$ cat src/rtl/sram_arb_pkg.sv
// Shared types for the external SRAM arbiter: FSM states, requester ids and the latched request payload.
package sram_arb_pkg;

    localparam int unsigned ARB_AW = 20;
    localparam int unsigned ARB_DW = 16;
    localparam int unsigned ARB_BE = 2;

    typedef enum logic [1:0] {
        IDLE,
        ACCESS,
        RECOV
    } state_e;

    typedef enum logic {
        REQ_A,
        REQ_B
    } req_id_e;

    typedef struct packed {
        logic              we;
        logic [ARB_AW-1:0] addr;
        logic [ARB_DW-1:0] wdata;
        logic [ARB_BE-1:0] be;
    } sram_req_t;

endpackage

$ cat src/rtl/rr_arb2.sv
// Two-way round-robin arbiter; on a tie the requester not granted last wins.
module rr_arb2
    import sram_arb_pkg::*;
(
    input  logic       clk,
    input  logic       reset_n,
    input  logic [1:0] req,
    input  logic       adv,
    output logic [1:0] gnt
);

    req_id_e last_q;
    req_id_e last_d;

    always_comb begin
        gnt = req;
        if (req == 2'b11) begin
            gnt = (last_q == REQ_B) ? 2'b01 : 2'b10;
        end
    end

    always_comb begin
        last_d = last_q;
        if (adv && (gnt != 2'b00)) begin
            last_d = gnt[1] ? REQ_B : REQ_A;
        end
    end

    // Reset to B so that A wins the first tie.
    always_ff @(posedge clk or negedge reset_n) begin
        if (!reset_n) begin
            last_q <= REQ_B;
        end else begin
            last_q <= last_d;
        end
    end

endmodule

$ cat src/rtl/sram_arbiter.sv
// Shares one async SRAM between requesters A and B; sequences the strobes for one access at a time.
module sram_arbiter
    import sram_arb_pkg::*;
#(
    parameter int unsigned AW       = ARB_AW,
    parameter int unsigned DW       = ARB_DW,
    parameter int unsigned WAIT_CYC = 2
) (
    input  logic          clk,
    input  logic          reset_n,

    input  logic          a_req,
    input  logic          a_we,
    input  logic [AW-1:0] a_addr,
    input  logic [DW-1:0] a_wdata,
    input  logic [1:0]    a_be,
    output logic          a_gnt,
    output logic          a_rvalid,
    output logic [DW-1:0] a_rdata,

    input  logic          b_req,
    input  logic          b_we,
    input  logic [AW-1:0] b_addr,
    input  logic [DW-1:0] b_wdata,
    input  logic [1:0]    b_be,
    output logic          b_gnt,
    output logic          b_rvalid,
    output logic [DW-1:0] b_rdata,

    output logic [AW-1:0] sram_addr,
    input  logic [DW-1:0] sram_dq_i,
    output logic [DW-1:0] sram_dq_o,
    output logic          sram_dq_oe,
    output logic          sram_ce_n,
    output logic          sram_oe_n,
    output logic          sram_we_n,
    output logic          sram_lb_n,
    output logic          sram_ub_n
);

    localparam int unsigned CW = (WAIT_CYC > 1) ? $clog2(WAIT_CYC) : 1;

    if (WAIT_CYC < 1) begin : g_bad_wait
        $error("sram_arbiter: WAIT_CYC must be >= 1");
    end
    if ((AW > ARB_AW) || (DW > ARB_DW)) begin : g_bad_width
        $error("sram_arbiter: AW/DW exceed the request payload width");
    end

    state_e          state_q, state_d;
    logic [CW-1:0]   cnt_q, cnt_d;
    sram_req_t       req_q, req_d;
    req_id_e         owner_q, owner_d;

    logic            a_gnt_q, a_gnt_d, b_gnt_q, b_gnt_d;
    logic            a_rvalid_q, a_rvalid_d, b_rvalid_q, b_rvalid_d;
    logic [DW-1:0]   a_rdata_q, a_rdata_d, b_rdata_q, b_rdata_d;
    logic [AW-1:0]   addr_q, addr_d;
    logic [DW-1:0]   dq_o_q, dq_o_d;
    logic            dq_oe_q, dq_oe_d;
    logic            ce_n_q, ce_n_d, oe_n_q, oe_n_d, we_n_q, we_n_d;
    logic            lb_n_q, lb_n_d, ub_n_q, ub_n_d;

    logic [1:0]      arb_gnt;
    logic            arb_adv;
    sram_req_t       a_fields, b_fields, sel, acc;
    logic            acc_on;

    rr_arb2 u_rr_arb2 (
        .clk     (clk),
        .reset_n (reset_n),
        .req     ({b_req, a_req}),
        .adv     (arb_adv),
        .gnt     (arb_gnt)
    );

    always_comb begin
        a_fields.we    = a_we;
        a_fields.addr  = ARB_AW'(a_addr);
        a_fields.wdata = ARB_DW'(a_wdata);
        a_fields.be    = a_be;
        b_fields.we    = b_we;
        b_fields.addr  = ARB_AW'(b_addr);
        b_fields.wdata = ARB_DW'(b_wdata);
        b_fields.be    = b_be;
        sel            = arb_gnt[1] ? b_fields : a_fields;
    end

    // Next-state and registered-output logic; strobes idle high unless an access is active.
    always_comb begin
        state_d    = state_q;
        cnt_d      = cnt_q;
        req_d      = req_q;
        owner_d    = owner_q;
        a_gnt_d    = 1'b0;
        b_gnt_d    = 1'b0;
        a_rvalid_d = 1'b0;
        b_rvalid_d = 1'b0;
        a_rdata_d  = a_rdata_q;
        b_rdata_d  = b_rdata_q;
        addr_d     = addr_q;
        dq_o_d     = dq_o_q;
        dq_oe_d    = 1'b0;
        ce_n_d     = 1'b1;
        oe_n_d     = 1'b1;
        we_n_d     = 1'b1;
        lb_n_d     = 1'b1;
        ub_n_d     = 1'b1;
        arb_adv    = 1'b0;
        acc        = req_q;
        acc_on     = 1'b0;

        case (state_q)
            IDLE: begin
                if (arb_gnt != 2'b00) begin
                    arb_adv = 1'b1;
                    a_gnt_d = arb_gnt[0];
                    b_gnt_d = arb_gnt[1];
                    owner_d = arb_gnt[1] ? REQ_B : REQ_A;
                    req_d   = sel;
                    cnt_d   = CW'(WAIT_CYC - 1);
                    state_d = ACCESS;
                    acc     = sel;
                    acc_on  = 1'b1;
                end
            end
            ACCESS: begin
                if (cnt_q != '0) begin
                    cnt_d  = cnt_q - CW'(1);
                    acc_on = 1'b1;
                end else begin
                    state_d = RECOV;
                    // Write data stays on the bus through recovery for hold time.
                    dq_oe_d = req_q.we;
                    if (!req_q.we) begin
                        if (owner_q == REQ_B) begin
                            b_rvalid_d = 1'b1;
                            b_rdata_d  = sram_dq_i;
                        end else begin
                            a_rvalid_d = 1'b1;
                            a_rdata_d  = sram_dq_i;
                        end
                    end
                end
            end
            RECOV: begin
                state_d = IDLE;
            end
            default: begin
                state_d = IDLE;
            end
        endcase

        if (acc_on) begin
            addr_d  = AW'(acc.addr);
            ce_n_d  = 1'b0;
            lb_n_d  = ~acc.be[0];
            ub_n_d  = ~acc.be[1];
            we_n_d  = ~acc.we;
            oe_n_d  = acc.we;
            dq_oe_d = acc.we;
            if (acc.we) begin
                dq_o_d = DW'(acc.wdata);
            end
        end
    end

    always_ff @(posedge clk or negedge reset_n) begin
        if (!reset_n) begin
            state_q    <= IDLE;
            cnt_q      <= '0;
            req_q      <= '0;
            owner_q    <= REQ_A;
            a_gnt_q    <= 1'b0;
            b_gnt_q    <= 1'b0;
            a_rvalid_q <= 1'b0;
            b_rvalid_q <= 1'b0;
            a_rdata_q  <= '0;
            b_rdata_q  <= '0;
            addr_q     <= '0;
            dq_o_q     <= '0;
            dq_oe_q    <= 1'b0;
            ce_n_q     <= 1'b1;
            oe_n_q     <= 1'b1;
            we_n_q     <= 1'b1;
            lb_n_q     <= 1'b1;
            ub_n_q     <= 1'b1;
        end else begin
            state_q    <= state_d;
            cnt_q      <= cnt_d;
            req_q      <= req_d;
            owner_q    <= owner_d;
            a_gnt_q    <= a_gnt_d;
            b_gnt_q    <= b_gnt_d;
            a_rvalid_q <= a_rvalid_d;
            b_rvalid_q <= b_rvalid_d;
            a_rdata_q  <= a_rdata_d;
            b_rdata_q  <= b_rdata_d;
            addr_q     <= addr_d;
            dq_o_q     <= dq_o_d;
            dq_oe_q    <= dq_oe_d;
            ce_n_q     <= ce_n_d;
            oe_n_q     <= oe_n_d;
            we_n_q     <= we_n_d;
            lb_n_q     <= lb_n_d;
            ub_n_q     <= ub_n_d;
        end
    end

    assign a_gnt      = a_gnt_q;
    assign b_gnt      = b_gnt_q;
    assign a_rvalid   = a_rvalid_q;
    assign b_rvalid   = b_rvalid_q;
    assign a_rdata    = a_rdata_q;
    assign b_rdata    = b_rdata_q;
    assign sram_addr  = addr_q;
    assign sram_dq_o  = dq_o_q;
    assign sram_dq_oe = dq_oe_q;
    assign sram_ce_n  = ce_n_q;
    assign sram_oe_n  = oe_n_q;
    assign sram_we_n  = we_n_q;
    assign sram_lb_n  = lb_n_q;
    assign sram_ub_n  = ub_n_q;

endmodule
$ cat config.mk
export PLATFORM = ihp-sg13g2
export DESIGN_NAME = sram_arbiter
export DESIGN_NICKNAME = d
export VERILOG_FILES = /design/src/rtl/sram_arb_pkg.sv /design/src/rtl/rr_arb2.sv /design/src/rtl/sram_arbiter.sv
export SDC_FILE = /design/constraint.sdc
export NUM_CORES = 1
export LEC_CHECK = 0
export ABC_CLOCK_PERIOD_IN_PS = 3300
export CAP_MARGIN = 20
export CELL_PAD_IN_SITES_DETAIL_PLACEMENT = 1
export CELL_PAD_IN_SITES_GLOBAL_PLACEMENT = 1
export CORE_MARGIN = 22
export CORE_UTILIZATION = 54
export CTS_CLUSTER_SIZE = 6
export DETAILED_ROUTE_END_ITERATION = 8
export DONT_BUFFER_PORTS = 1
export GPL_TIMING_DRIVEN = 0
export PLACE_DENSITY = 0.95
export RECOVER_POWER = 50
export SYNTH_ARGS = -nofsm -noshare
export SYNTH_HDL_FRONTEND = slang
export SYNTH_SLANG_ARGS = --single-unit
$ cat constraint.sdc
create_clock -name clk -period 3.3 [get_ports clk]
set_clock_uncertainty 0.2 [all_clocks]
set_input_delay 0.33 -clock clk [delete_from_list [all_inputs] [get_ports clk]]
set_output_delay 0.33 -clock clk [all_outputs]
set_load 0.005 [all_outputs]
==> reports/results.ini, run 1 <==
[status]
status=finished with violations
violations=capacitance limit, fanout limit

[clocking]
path_clk_slew_ns=0.04
cts_setup_buffers=0
cts-buffers-inserted=49
clock-sinks=122
cts_resized=0
clock_latency_ns=0.43
cts_max_path_buffers=3
cts_max_level=5
cts_tree=done
cts-root-buf=buf_4

[drt]
dr.first_iter.drc_count=455
viasPerCell=7.58
metal3_wirelength_um=13200
via_count=5260
drc=0
antenna_left=0
dr.pass1.iters=4
wl_per_cell_um=47.0
drt_wl_total_um=32600
wl_metal2_um=16900
metal4_length_um=2460

[timing]
finalHoldViolations=0
setup_slack_ns=1.08
fin_tns_setup_ns=0
worst_pin_slew_ns=1.28
finalCritPeriodShare=0.671
drv_fanout=3
rsz0062_at_grt=no
finalSetupViolCount=0
fin_crit_ns=2.22
slew_violations=0
relSlewSlack=0.488
hold_ws_ns=0.0297
max_freq_ghz=0.451

[die]
n_tap_cell=0
initial_core_util=0.548
rows=36
fp.dieH_um=182
core_area_mm2=0.0187
die_w_um=182
io_pins=176
die_area_mm2=0.0331

[critical_path]
arrival_ns=2.33
cp.depth=10
start_kind=flop
cp_num_buf_inv=6
max_stage_delay_ns=0.41
reg2reg_from=u_rr_arb2.last_q
end_kind=flop
worst-path-max-fanout=8
crit_start=u_rr_arb2.last_q
r2r_cells=10
required_ns=3.42
reg2reg_slack_ns=1.08
path_cells=nand2b_2 > buf_2 > buf_2 > buf_1 > buf_4 > buf_1 > nand4_1 > nand3_1 > dlygate4sd3_1 > and2_1
cpMaxStageDelayCell=dlygate4sd3_1
crit_end=sram_ub_n
timing.rr.end=sram_ub_n
path_class=reg -> reg
critical-path-top-delay-family=buffers and inverters

[power_and_ir_drop]
max-vdd-ir-drop_v=0.00324
power_mw=6.72
p_leak_nw=395
power_density_mw_per_mm2=514

[synth]
ys_seq_area_frac=0.582
synthFlopType=dfrbpq_1
ys_types=27
syn-num-nets=596
synth-seq-cells=122
syn_area_per_cell_um2=20.6
syn_area_mm2=0.0103
syn_inst=498
yosys_warnings=1

[placement]
dpl.hpwl_um=20700
io_buffers=0
placedCellCount=542
post-place-ws_ns=1.36
place.gp.congestion=0.590
post_dp_cell_area_mm2=0.0106

[final_layout]
diodes=0
layout.nets=788
drive_gt1_frac=0.133
layout_common_cells=dfrbpq_1 (122), dlygate4sd3_1 (95), buf_1 (64), mux2_1 (52)
layout_commonest_cell=dfrbpq_1
utilization=0.697
stdcell_area_mm2=0.0131
instances_no_fill=694
syn_to_final_growth_pct=27.2

[global_routing]
antenna_found_initial=0
grt_use_total=0.131
grt.overflow.total=0
grt_max_degree=123
grt_pass1_vias=5418
grt_pass1_wl_um=47100

[run]
cap_viol_max_count=1

[min_path]
hold_class=in -> reg

-- flip-flops by register name, summed over array words and instances, names as in the netlist, 2 cells and up --
name	count
a_rdata	16
b_rdata	16
req_q	39
sram_addr	20
sram_dq_o	16
state_q	2
-- cells by family (layout without fill, tap and decap cells) --
kind of cell | count (synthesis) | count (layout) | share of synthesized area
buffers and inverters | 77 | 273 | 0.0669
DFF | 122 | 122 | 0.582
and+or+nand+nor | 188 | 188 | 0.197
muxes | 52 | 52 | 0.0918
AOI/OAI and AO/OA | 59 | 59 | 0.0622
-- worst register-to-register path, delay by kind of cell (launching register included) --
family | cells | stage delay [ns]
AND/OR/NAND/NOR | 4 | 0.50
buffers and inverters | 6 | 1.19
flip-flops | 1 | 0.22
-- how the worst min path moves through the flow --
stage / startpoint / end / slack (ns) / depth (start not counted)
6_report: b_addr[14] / sram_addr[14] / 0.03 / 3
5_1_grt: a_addr[11] / sram_addr[11] / 0.02 / 3
4_1_cts: reset_n / sram_dq_o[6] / -0.15 / 0
3_5_place_dp: cnt_q / state_q[1] / 0.11 / 1
3_3_place_gp: cnt_q / state_q[1] / 0.09 / 1
2_1_floorplan: cnt_q / state_q[1] / 0.08 / 1
-- cells in the mapped netlist, types with 12 or more instances --
cell | instances | area (µm²)
buf_1 | 17 | 123
nor4_1 | 17 | 185
nand3_1 | 22 | 200
buf_4 | 12 | 174
and4_1 | 34 | 494
dfrbpq_1 | 122 | 5980
buf_2 | 20 | 181
o21ai_1 | 23 | 209
inv_1 | 24 | 131
nor2_1 | 35 | 254
a21oi_1 | 16 | 145
a221oi_1 | 16 | 232
mux2_1 | 52 | 943
nand4_1 | 44 | 479
or3_1 | 18 | 229
-- report_power, final --
part	switching, mW	internal, mW
sequential	0.342	3.01
clock	0.485	0.725
combinational	1.05	1.11
-- what timing repair did --
item	4_1_cts	5_1_grt
hold endpoints to repair	201	78
hold buffers	94	3
setup endpoints to repair	0	0
-- layer usage --
metal | part of all wire | vias to the layer above | global-route usage
Metal5 | 0.00049 | - | 0
Metal4 | 0.076 | 4 | 0.0197
Metal3 | 0.40 | 282 | 0.183
Metal2 | 0.52 | 2648 | 0.342
Metal1 | - | 2326 | -
-- final cells by class --
type / count / area (µm²)
sequential: 122 / 5980
fill: 1028 / 5680
multi-input combinational: 299 / 3600
timing repair buffer: 141 / 1920
clock buffer: 49 / 856
buffer: 52 / 541
inverter: 25 / 138
clock inverter: 6 / 32.7
Power figures use the tool's default switching activity.
==> inputs of run 2 (changes only) <==
- ABC_CLOCK_PERIOD_IN_PS: 3300 -> 2200
- CORE_UTILIZATION: 54 -> 50
- PLACE_DENSITY: 0.95 -> 0.93
- clock period: 3.3 -> 2.2 ns (I/O delays scaled with it)
==> run 2 against run 1 <==
- the run ends with fanout limit unresolved
- critical path type unchanged
- cell area rose by 5.9%
- sequential share of layout area down 2.5 points
- hold slack got worse by 0.0089 ns
- via count about the same
- first-iteration DRC count shrank 4.0%
- register-to-register slack got worse by 0.97 ns
==> reports/results.ini, run 2 (synthesis gave the netlist of run 1 again) <==
[status]
status=finished with violations
violations=fanout limit

[clocking]
clock-sinks=122  ; unchanged
cts_setup_buffers=0  ; unchanged
path_clk_slew_ns=0.03  ; about the same
clock_latency_ns=0.36  ; -0.07 ns
cts_tree=done
cts-root-buf=buf_8
cts-buffers-inserted=49  ; unchanged
cts_max_level=5  ; unchanged
cts_max_path_buffers=3  ; unchanged

[critical_path]
max_stage_delay_ns=0.43  ; +0.02 ns
crit_top_cell=buf_2
cpMaxStageDelayCell=dlygate4sd3_1
path_cells=nor2_2 > buf_4 > buf_4 > buf_2 > buf_2 > buf_2 > nand4_1 > nand3_1 > dlygate4sd3_1 > mux2_1
arrival_ns=2.11  ; -0.22 ns
start_kind=flop
path_class=reg -> reg
end_kind=flop
worst-path-max-fanout=8  ; unchanged
required_ns=2.23  ; -1.19 ns

[global_routing]
grt.overflow.total=0  ; unchanged
grt_max_degree=123  ; unchanged
grt_pass1_wl_um=46700  ; -0.92%
antenna_found_initial=0  ; unchanged
grt_use_total=0.121  ; -0.0101
grt_pass1_vias=5342  ; -1.4%

[final_layout]
regMostFlops=req_q
syn_to_final_growth_pct=34.7
layout_commonest_cell=dfrbpq_1
layout_common_cells=dfrbpq_1 (122), dlygate4sd3_1 (101), buf_1 (56), mux2_1 (52), nand4_1 (44)
largest_reg_flops=39  ; unchanged
layout.nets=794  ; +0.76%
stdcell_area_mm2=0.0138  ; +5.9%
drive_gt1_frac=0.143  ; +0.0103
diodes=0  ; unchanged

[drt]
metal4_length_um=2100  ; -15%
via_count=5259  ; -0.019%
viasPerCell=7.51  ; -0.88%
dr.pass1.iters=5  ; +1
dr.first_iter.drc_count=437  ; -4.0%
drc=0  ; unchanged
wl_metal2_um=17100  ; +1.2%
drt_wl_total_um=32800  ; +0.55%
metal3_wirelength_um=13600  ; +2.7%
wl_per_cell_um=46.8  ; -0.31%
antenna_left=0  ; unchanged

[power_and_ir_drop]
clkPwrFrac=0.271  ; +0.091
p_switching_mw=3.00  ; +60%
p_comb_frac=0.287  ; -0.034
p_int_mw=8.37  ; +73%
max-vdd-ir-drop_v=0.00824  ; +150%
swShare=0.264  ; -0.0160
power_density_mw_per_mm2=822  ; +60%
power_mw=11.4  ; +69%
p_leak_nw=451  ; +14%
pwr-share-seq=0.442  ; -0.057

[die]
rows=37  ; +2.8%
die_w_um=187  ; +3.0%
initial_core_util=0.514  ; -0.0345
n_tap_cell=0  ; unchanged
core_area_mm2=0.0200  ; +6.7%
io_pins=176  ; unchanged
fp.dieH_um=187  ; +3.0%
die_area_mm2=0.0351  ; +6.0%

[placement]
io_buffers=0  ; unchanged
dpl.hpwl_um=20500  ; -0.86%
post-place-ws_ns=0.337  ; -1.03 ns
place.gp.congestion=0.612  ; +3.6%
post_dp_cell_area_mm2=0.0106  ; unchanged

[min_path]
hold_class=in -> reg

[timing]
finalCritPeriodShare=0.946  ; +0.274
slew_violations=0  ; unchanged
max_freq_ghz=0.481  ; +6.5%
fin_tns_setup_ns=0  ; unchanged
finalSetupViolCount=0  ; unchanged
setup_slack_ns=0.119  ; -0.965 ns
finalHoldViolations=0  ; unchanged
relSlewSlack=0.764  ; +0.277
drv_fanout=3  ; unchanged
worst_pin_slew_ns=0.591  ; -0.693 ns
rsz0062_at_grt=no
fin_crit_ns=2.08  ; -0.135 ns

[run]
cap_viol_max_count=0  ; -1

[run 2: cell types whose count changed in the layout (fill, tap and decap cells not counted)]
| cell | previous run | this run |
|---|---|---|
| buf_1 | 64 | 56 |
| buf_16 | 1 | 17 |
| buf_2 | 19 | 26 |
| buf_4 | 44 | 12 |
| buf_8 | 19 | 36 |
| dlygate4sd3_1 | 95 | 101 |
[run 2: worst paths after layout]
check | start | depth (start not counted) | slack [ns] | end
worst max-delay path | state_q[1] | 10 | 0.12 | sram_addr[9]
worst max register to register | state_q[1] | 10 | 0.12 | sram_addr[9]
worst min-delay path | a_wdata[5] | 3 | 0.02 | sram_dq_o[5]
worst min register to register | u_rr_arb2.last_q | 1 | 0.12 | u_rr_arb2.last_q
max in group asynchronous | reset_n | 4 | 0.20 | req_q[33]
min in group asynchronous | reset_n | 2 | 0.42 | sram_addr[13]
[run 2: worst max-delay path, delay by kind of cell (launching register included)]
family / cells / cell delay [ns]
buffers and inverters: 6 / 1.07
AND/OR/NAND/NOR: 3 / 0.33
flip-flops: 1 / 0.22
multiplexers: 1 / 0.13
[run 2: layout make-up]
class / count / area, µm²
clock inverters: 6 / 32.7
fillers: 1064 / 6170
repair buffers: 147 / 2030
plain buffers: 52 / 550
clock buffers: 49 / 1500
inverters: 25 / 138
flip-flops and latches: 122 / 5980
multi-input cells: 299 / 3600
[run 2: through the flow]
step            util  cells  hold slack (ns)
6_report       0.692    700           0.0208
5_1_grt        0.692    700           0.0155
4_1_cts        0.687    696           -0.209
2_1_floorplan      -    498           0.0809
3_5_place_dp   0.529    542            0.115
3_3_place_gp   0.514    498           0.0979
[run 2: power by group through the flow]
stage          combinational (mW)  sequential, mW  clock (mW)
4_1_cts                      3.04            5.01        3.05
6_report                     3.27            5.03        3.08
2_1_floorplan                1.75            4.79           0
3_3_place_gp                 2.14            4.98           0
5_1_grt                      3.50            5.11        3.21
3_5_place_dp                 2.41            5.02           0
[run 2: what timing repair did]
action                     CTS  global route
hold endpoints to repair   224            46
gates resized for setup      0             5
setup endpoints to repair    0            27
hold buffers                99             4
[run 2: routing by layer]
metal / track usage / vias to the layer above / part of all wire
Metal1: - / 2350 / -
Metal3: 0.175 / 253 / 0.41
Metal2: 0.315 / 2652 / 0.52
Metal5: 0 / - / 0.00021
Metal4: 0.00907 / 4 / 0.064
==> inputs of run 3 (changes only) <==
- ABC_CLOCK_PERIOD_IN_PS: 2200 -> 2300
- SLEW_MARGIN: not set -> 10
- clock period: 2.2 -> 2.3 ns (I/O delays scaled with it)
==> run 3 against run 2 <==
- the flow still finishes with violations (fanout limit)
- first-iteration DRC count rose by 3.2%
- via count fell by 0.44%
- clock-buffer cell count did not move
- register-to-register slack barely moved
- routed wire length fell by 1.0%
- sequential power fell by 4.2%
- hold slack got worse by 0.0047 ns
- largest cell class unchanged
==> reports/results.ini, run 3 (synthesis gave the netlist of run 1 again) <==
[drt]
via_count=5236  ; -0.44%
viasPerCell=7.53  ; +0.28%
metal3_wirelength_um=13500  ; -0.15%
metal4_length_um=1750  ; -17%
drt_wl_total_um=32500  ; -1.0%
dr.first_iter.drc_count=451  ; +3.2%
dr.pass1.iters=4  ; -1
wl_per_cell_um=46.7  ; -0.31%
wl_metal2_um=17200  ; +0.29%
antenna_left=0  ; unchanged
drc=0  ; unchanged

[power_and_ir_drop]
power_density_mw_per_mm2=790  ; -3.9%
p_leak_nw=456  ; +1.2%
clkPwrFrac=0.272  ; about the same
p_switching_mw=2.85  ; -4.9%
p_comb_frac=0.284  ; -0.003
pwr-share-seq=0.444  ; +0.002
swShare=0.263  ; -0.000409
max-vdd-ir-drop_v=0.00718  ; -13%
p_int_mw=7.99  ; -4.7%

[final_layout]
layout.nets=789  ; -0.63%
layout_commonest_cell=dfrbpq_1
layout_common_cells=dfrbpq_1 (122), dlygate4sd3_1 (96), buf_1 (59), mux2_1 (52), nand4_1 (44)
diodes=0  ; unchanged
drive_gt1_frac=0.140  ; -0.00329
syn_to_final_growth_pct=33.5
largest_reg_flops=39  ; unchanged
stdcell_area_mm2=0.0137  ; -0.85%
regMostFlops=req_q

[timing]
hold_ws_ns=0.0161  ; -0.00468 ns
finalSetupViolCount=0  ; unchanged
rsz0062_at_grt=no
drv_fanout=3  ; unchanged
relSlewSlack=0.524  ; -0.240
slew_violations=0  ; unchanged
finalHoldViolations=0  ; unchanged
max_freq_ghz=0.455  ; -5.2%
worst_pin_slew_ns=1.19  ; +0.602 ns
fin_tns_setup_ns=0  ; unchanged
fin_crit_ns=2.20  ; +0.115 ns
finalCritPeriodShare=0.955  ; +0.00868

[clocking]
cts_max_path_buffers=3  ; unchanged
cts_max_level=5  ; unchanged
clock_latency_ns=0.36  ; about the same
cts-root-buf=buf_8
clock-sinks=122  ; unchanged
cts-buffers-inserted=49  ; unchanged
path_clk_slew_ns=0.03  ; about the same
cts_tree=done
cts_setup_buffers=0  ; unchanged

[global_routing]
grt_pass1_vias=5292  ; -0.94%
grt_max_degree=123  ; unchanged
grt.overflow.total=0  ; unchanged
antenna_found_initial=0  ; unchanged
grt_use_total=0.120  ; -0.000935
grt_pass1_wl_um=46200  ; -1.0%

[critical_path]
start_kind=flop
critical-path-top-delay-family=buffers and inverters
required_ns=2.33  ; +0.10 ns
cp_num_buf_inv=6  ; unchanged
cpMaxStageDelayCell=dlygate4sd3_1
worst-path-max-fanout=8  ; unchanged
arrival_ns=2.23  ; +0.12 ns
max_stage_delay_ns=0.42  ; about the same
end_kind=flop
path_class=reg -> reg
path_cells=nor2_2 > buf_4 > buf_4 > buf_1 > buf_2 > buf_2 > nand4_1 > nand3_1 > dlygate4sd3_1 > mux2_1

[die]
die_w_um=187  ; unchanged
io_pins=176  ; unchanged
initial_core_util=0.514  ; unchanged
die_area_mm2=0.0351  ; unchanged
rows=37  ; unchanged
n_tap_cell=0  ; unchanged
core_area_mm2=0.0200  ; unchanged
fp.dieH_um=187  ; unchanged

[placement]
post_dp_cell_area_mm2=0.0106  ; unchanged
dpl.hpwl_um=20500  ; unchanged
place.gp.congestion=0.612  ; unchanged
io_buffers=0  ; unchanged

[run]
cap_viol_max_count=0  ; unchanged

[status]
violations=fanout limit
status=finished with violations

[min_path]
hold_class=in -> reg

run 3: cell types whose count changed in the layout (fill, tap and decap cells not counted):
cell	before	now
buf_1	56	59
buf_16	17	16
buf_2	26	23
buf_4	12	13
dlygate4sd3_1	101	96
run 3: repair_timing:
| action | 4_1_cts | 5_1_grt |
|---|---|---|
| endpoints found under the setup margin | 0 | 5 |
| resized for setup | 0 | 2 |
| hold buffers | 95 | 3 |
| hold endpoints to repair | 219 | 42 |
run 3: final timing paths:
| check | startpoint | end | slack [ns] | cells past startpoint |
|---|---|---|---|---|
| worst min-delay path | a_wdata[13] | sram_dq_o[13] | 0.02 | 3 |
| min in group asynchronous | reset_n | state_q[1] | 1.31 | 2 |
| max in group asynchronous | reset_n | sram_addr[19] | 0.16 | 3 |
| worst min register to register | u_rr_arb2.last_q | u_rr_arb2.last_q | 0.12 | 1 |
| worst max register to register | state_q[1] | sram_addr[9] | 0.10 | 10 |
| worst max-delay path | state_q[1] | sram_addr[9] | 0.10 | 10 |
run 3: tightest hold or removal path, stage by stage:
cell and delay (ns):
and4_1 0.08, nor4_1 0.14, a221oi_1 0.09
run 3: area by class of cell:
cell class | instances | area [µm²]
repair buffers | 142 | 1910
multi-input cells | 299 | 3600
flip-flops and latches | 122 | 5980
plain buffers | 52 | 550
fillers | 1074 | 6290
clock buffers | 49 | 1500
clock inverters | 6 | 32.7
inverters | 25 | 138
run 3: metal layers:
layer   vias up  track usage  part of all wire
Metal1     2339            -                 -
Metal2     2666        0.313              0.53
Metal3      231        0.173              0.42
Metal4        0      0.00982             0.054
Metal5        -            0                 0
run 3: power groups by stage:
| stage | combinational (mW) | clock, mW | sequential [mW] |
|---|---|---|---|
| 6_report | 3.08 | 2.94 | 4.82 |
| 3_3_place_gp | 2.04 | 0 | 4.76 |
| 3_5_place_dp | 2.31 | 0 | 4.80 |
| 5_1_grt | 3.30 | 3.07 | 4.89 |
| 2_1_floorplan | 1.67 | 0 | 4.58 |
| 4_1_cts | 2.89 | 2.92 | 4.80 |
run 3: per-stage QoR:
step | setup slack (ns) | std cells | utilization | power [mW]
floorplan | 1.03 | 498 | - | 6.25
global placement | 0.869 | 498 | 0.514 | 6.81
detailed placement | 0.437 | 542 | 0.529 | 7.11
CTS | 0.150 | 692 | 0.684 | 10.6
global route | 0.0293 | 695 | 0.686 | 11.3
finish | 0.104 | 695 | 0.686 | 10.8
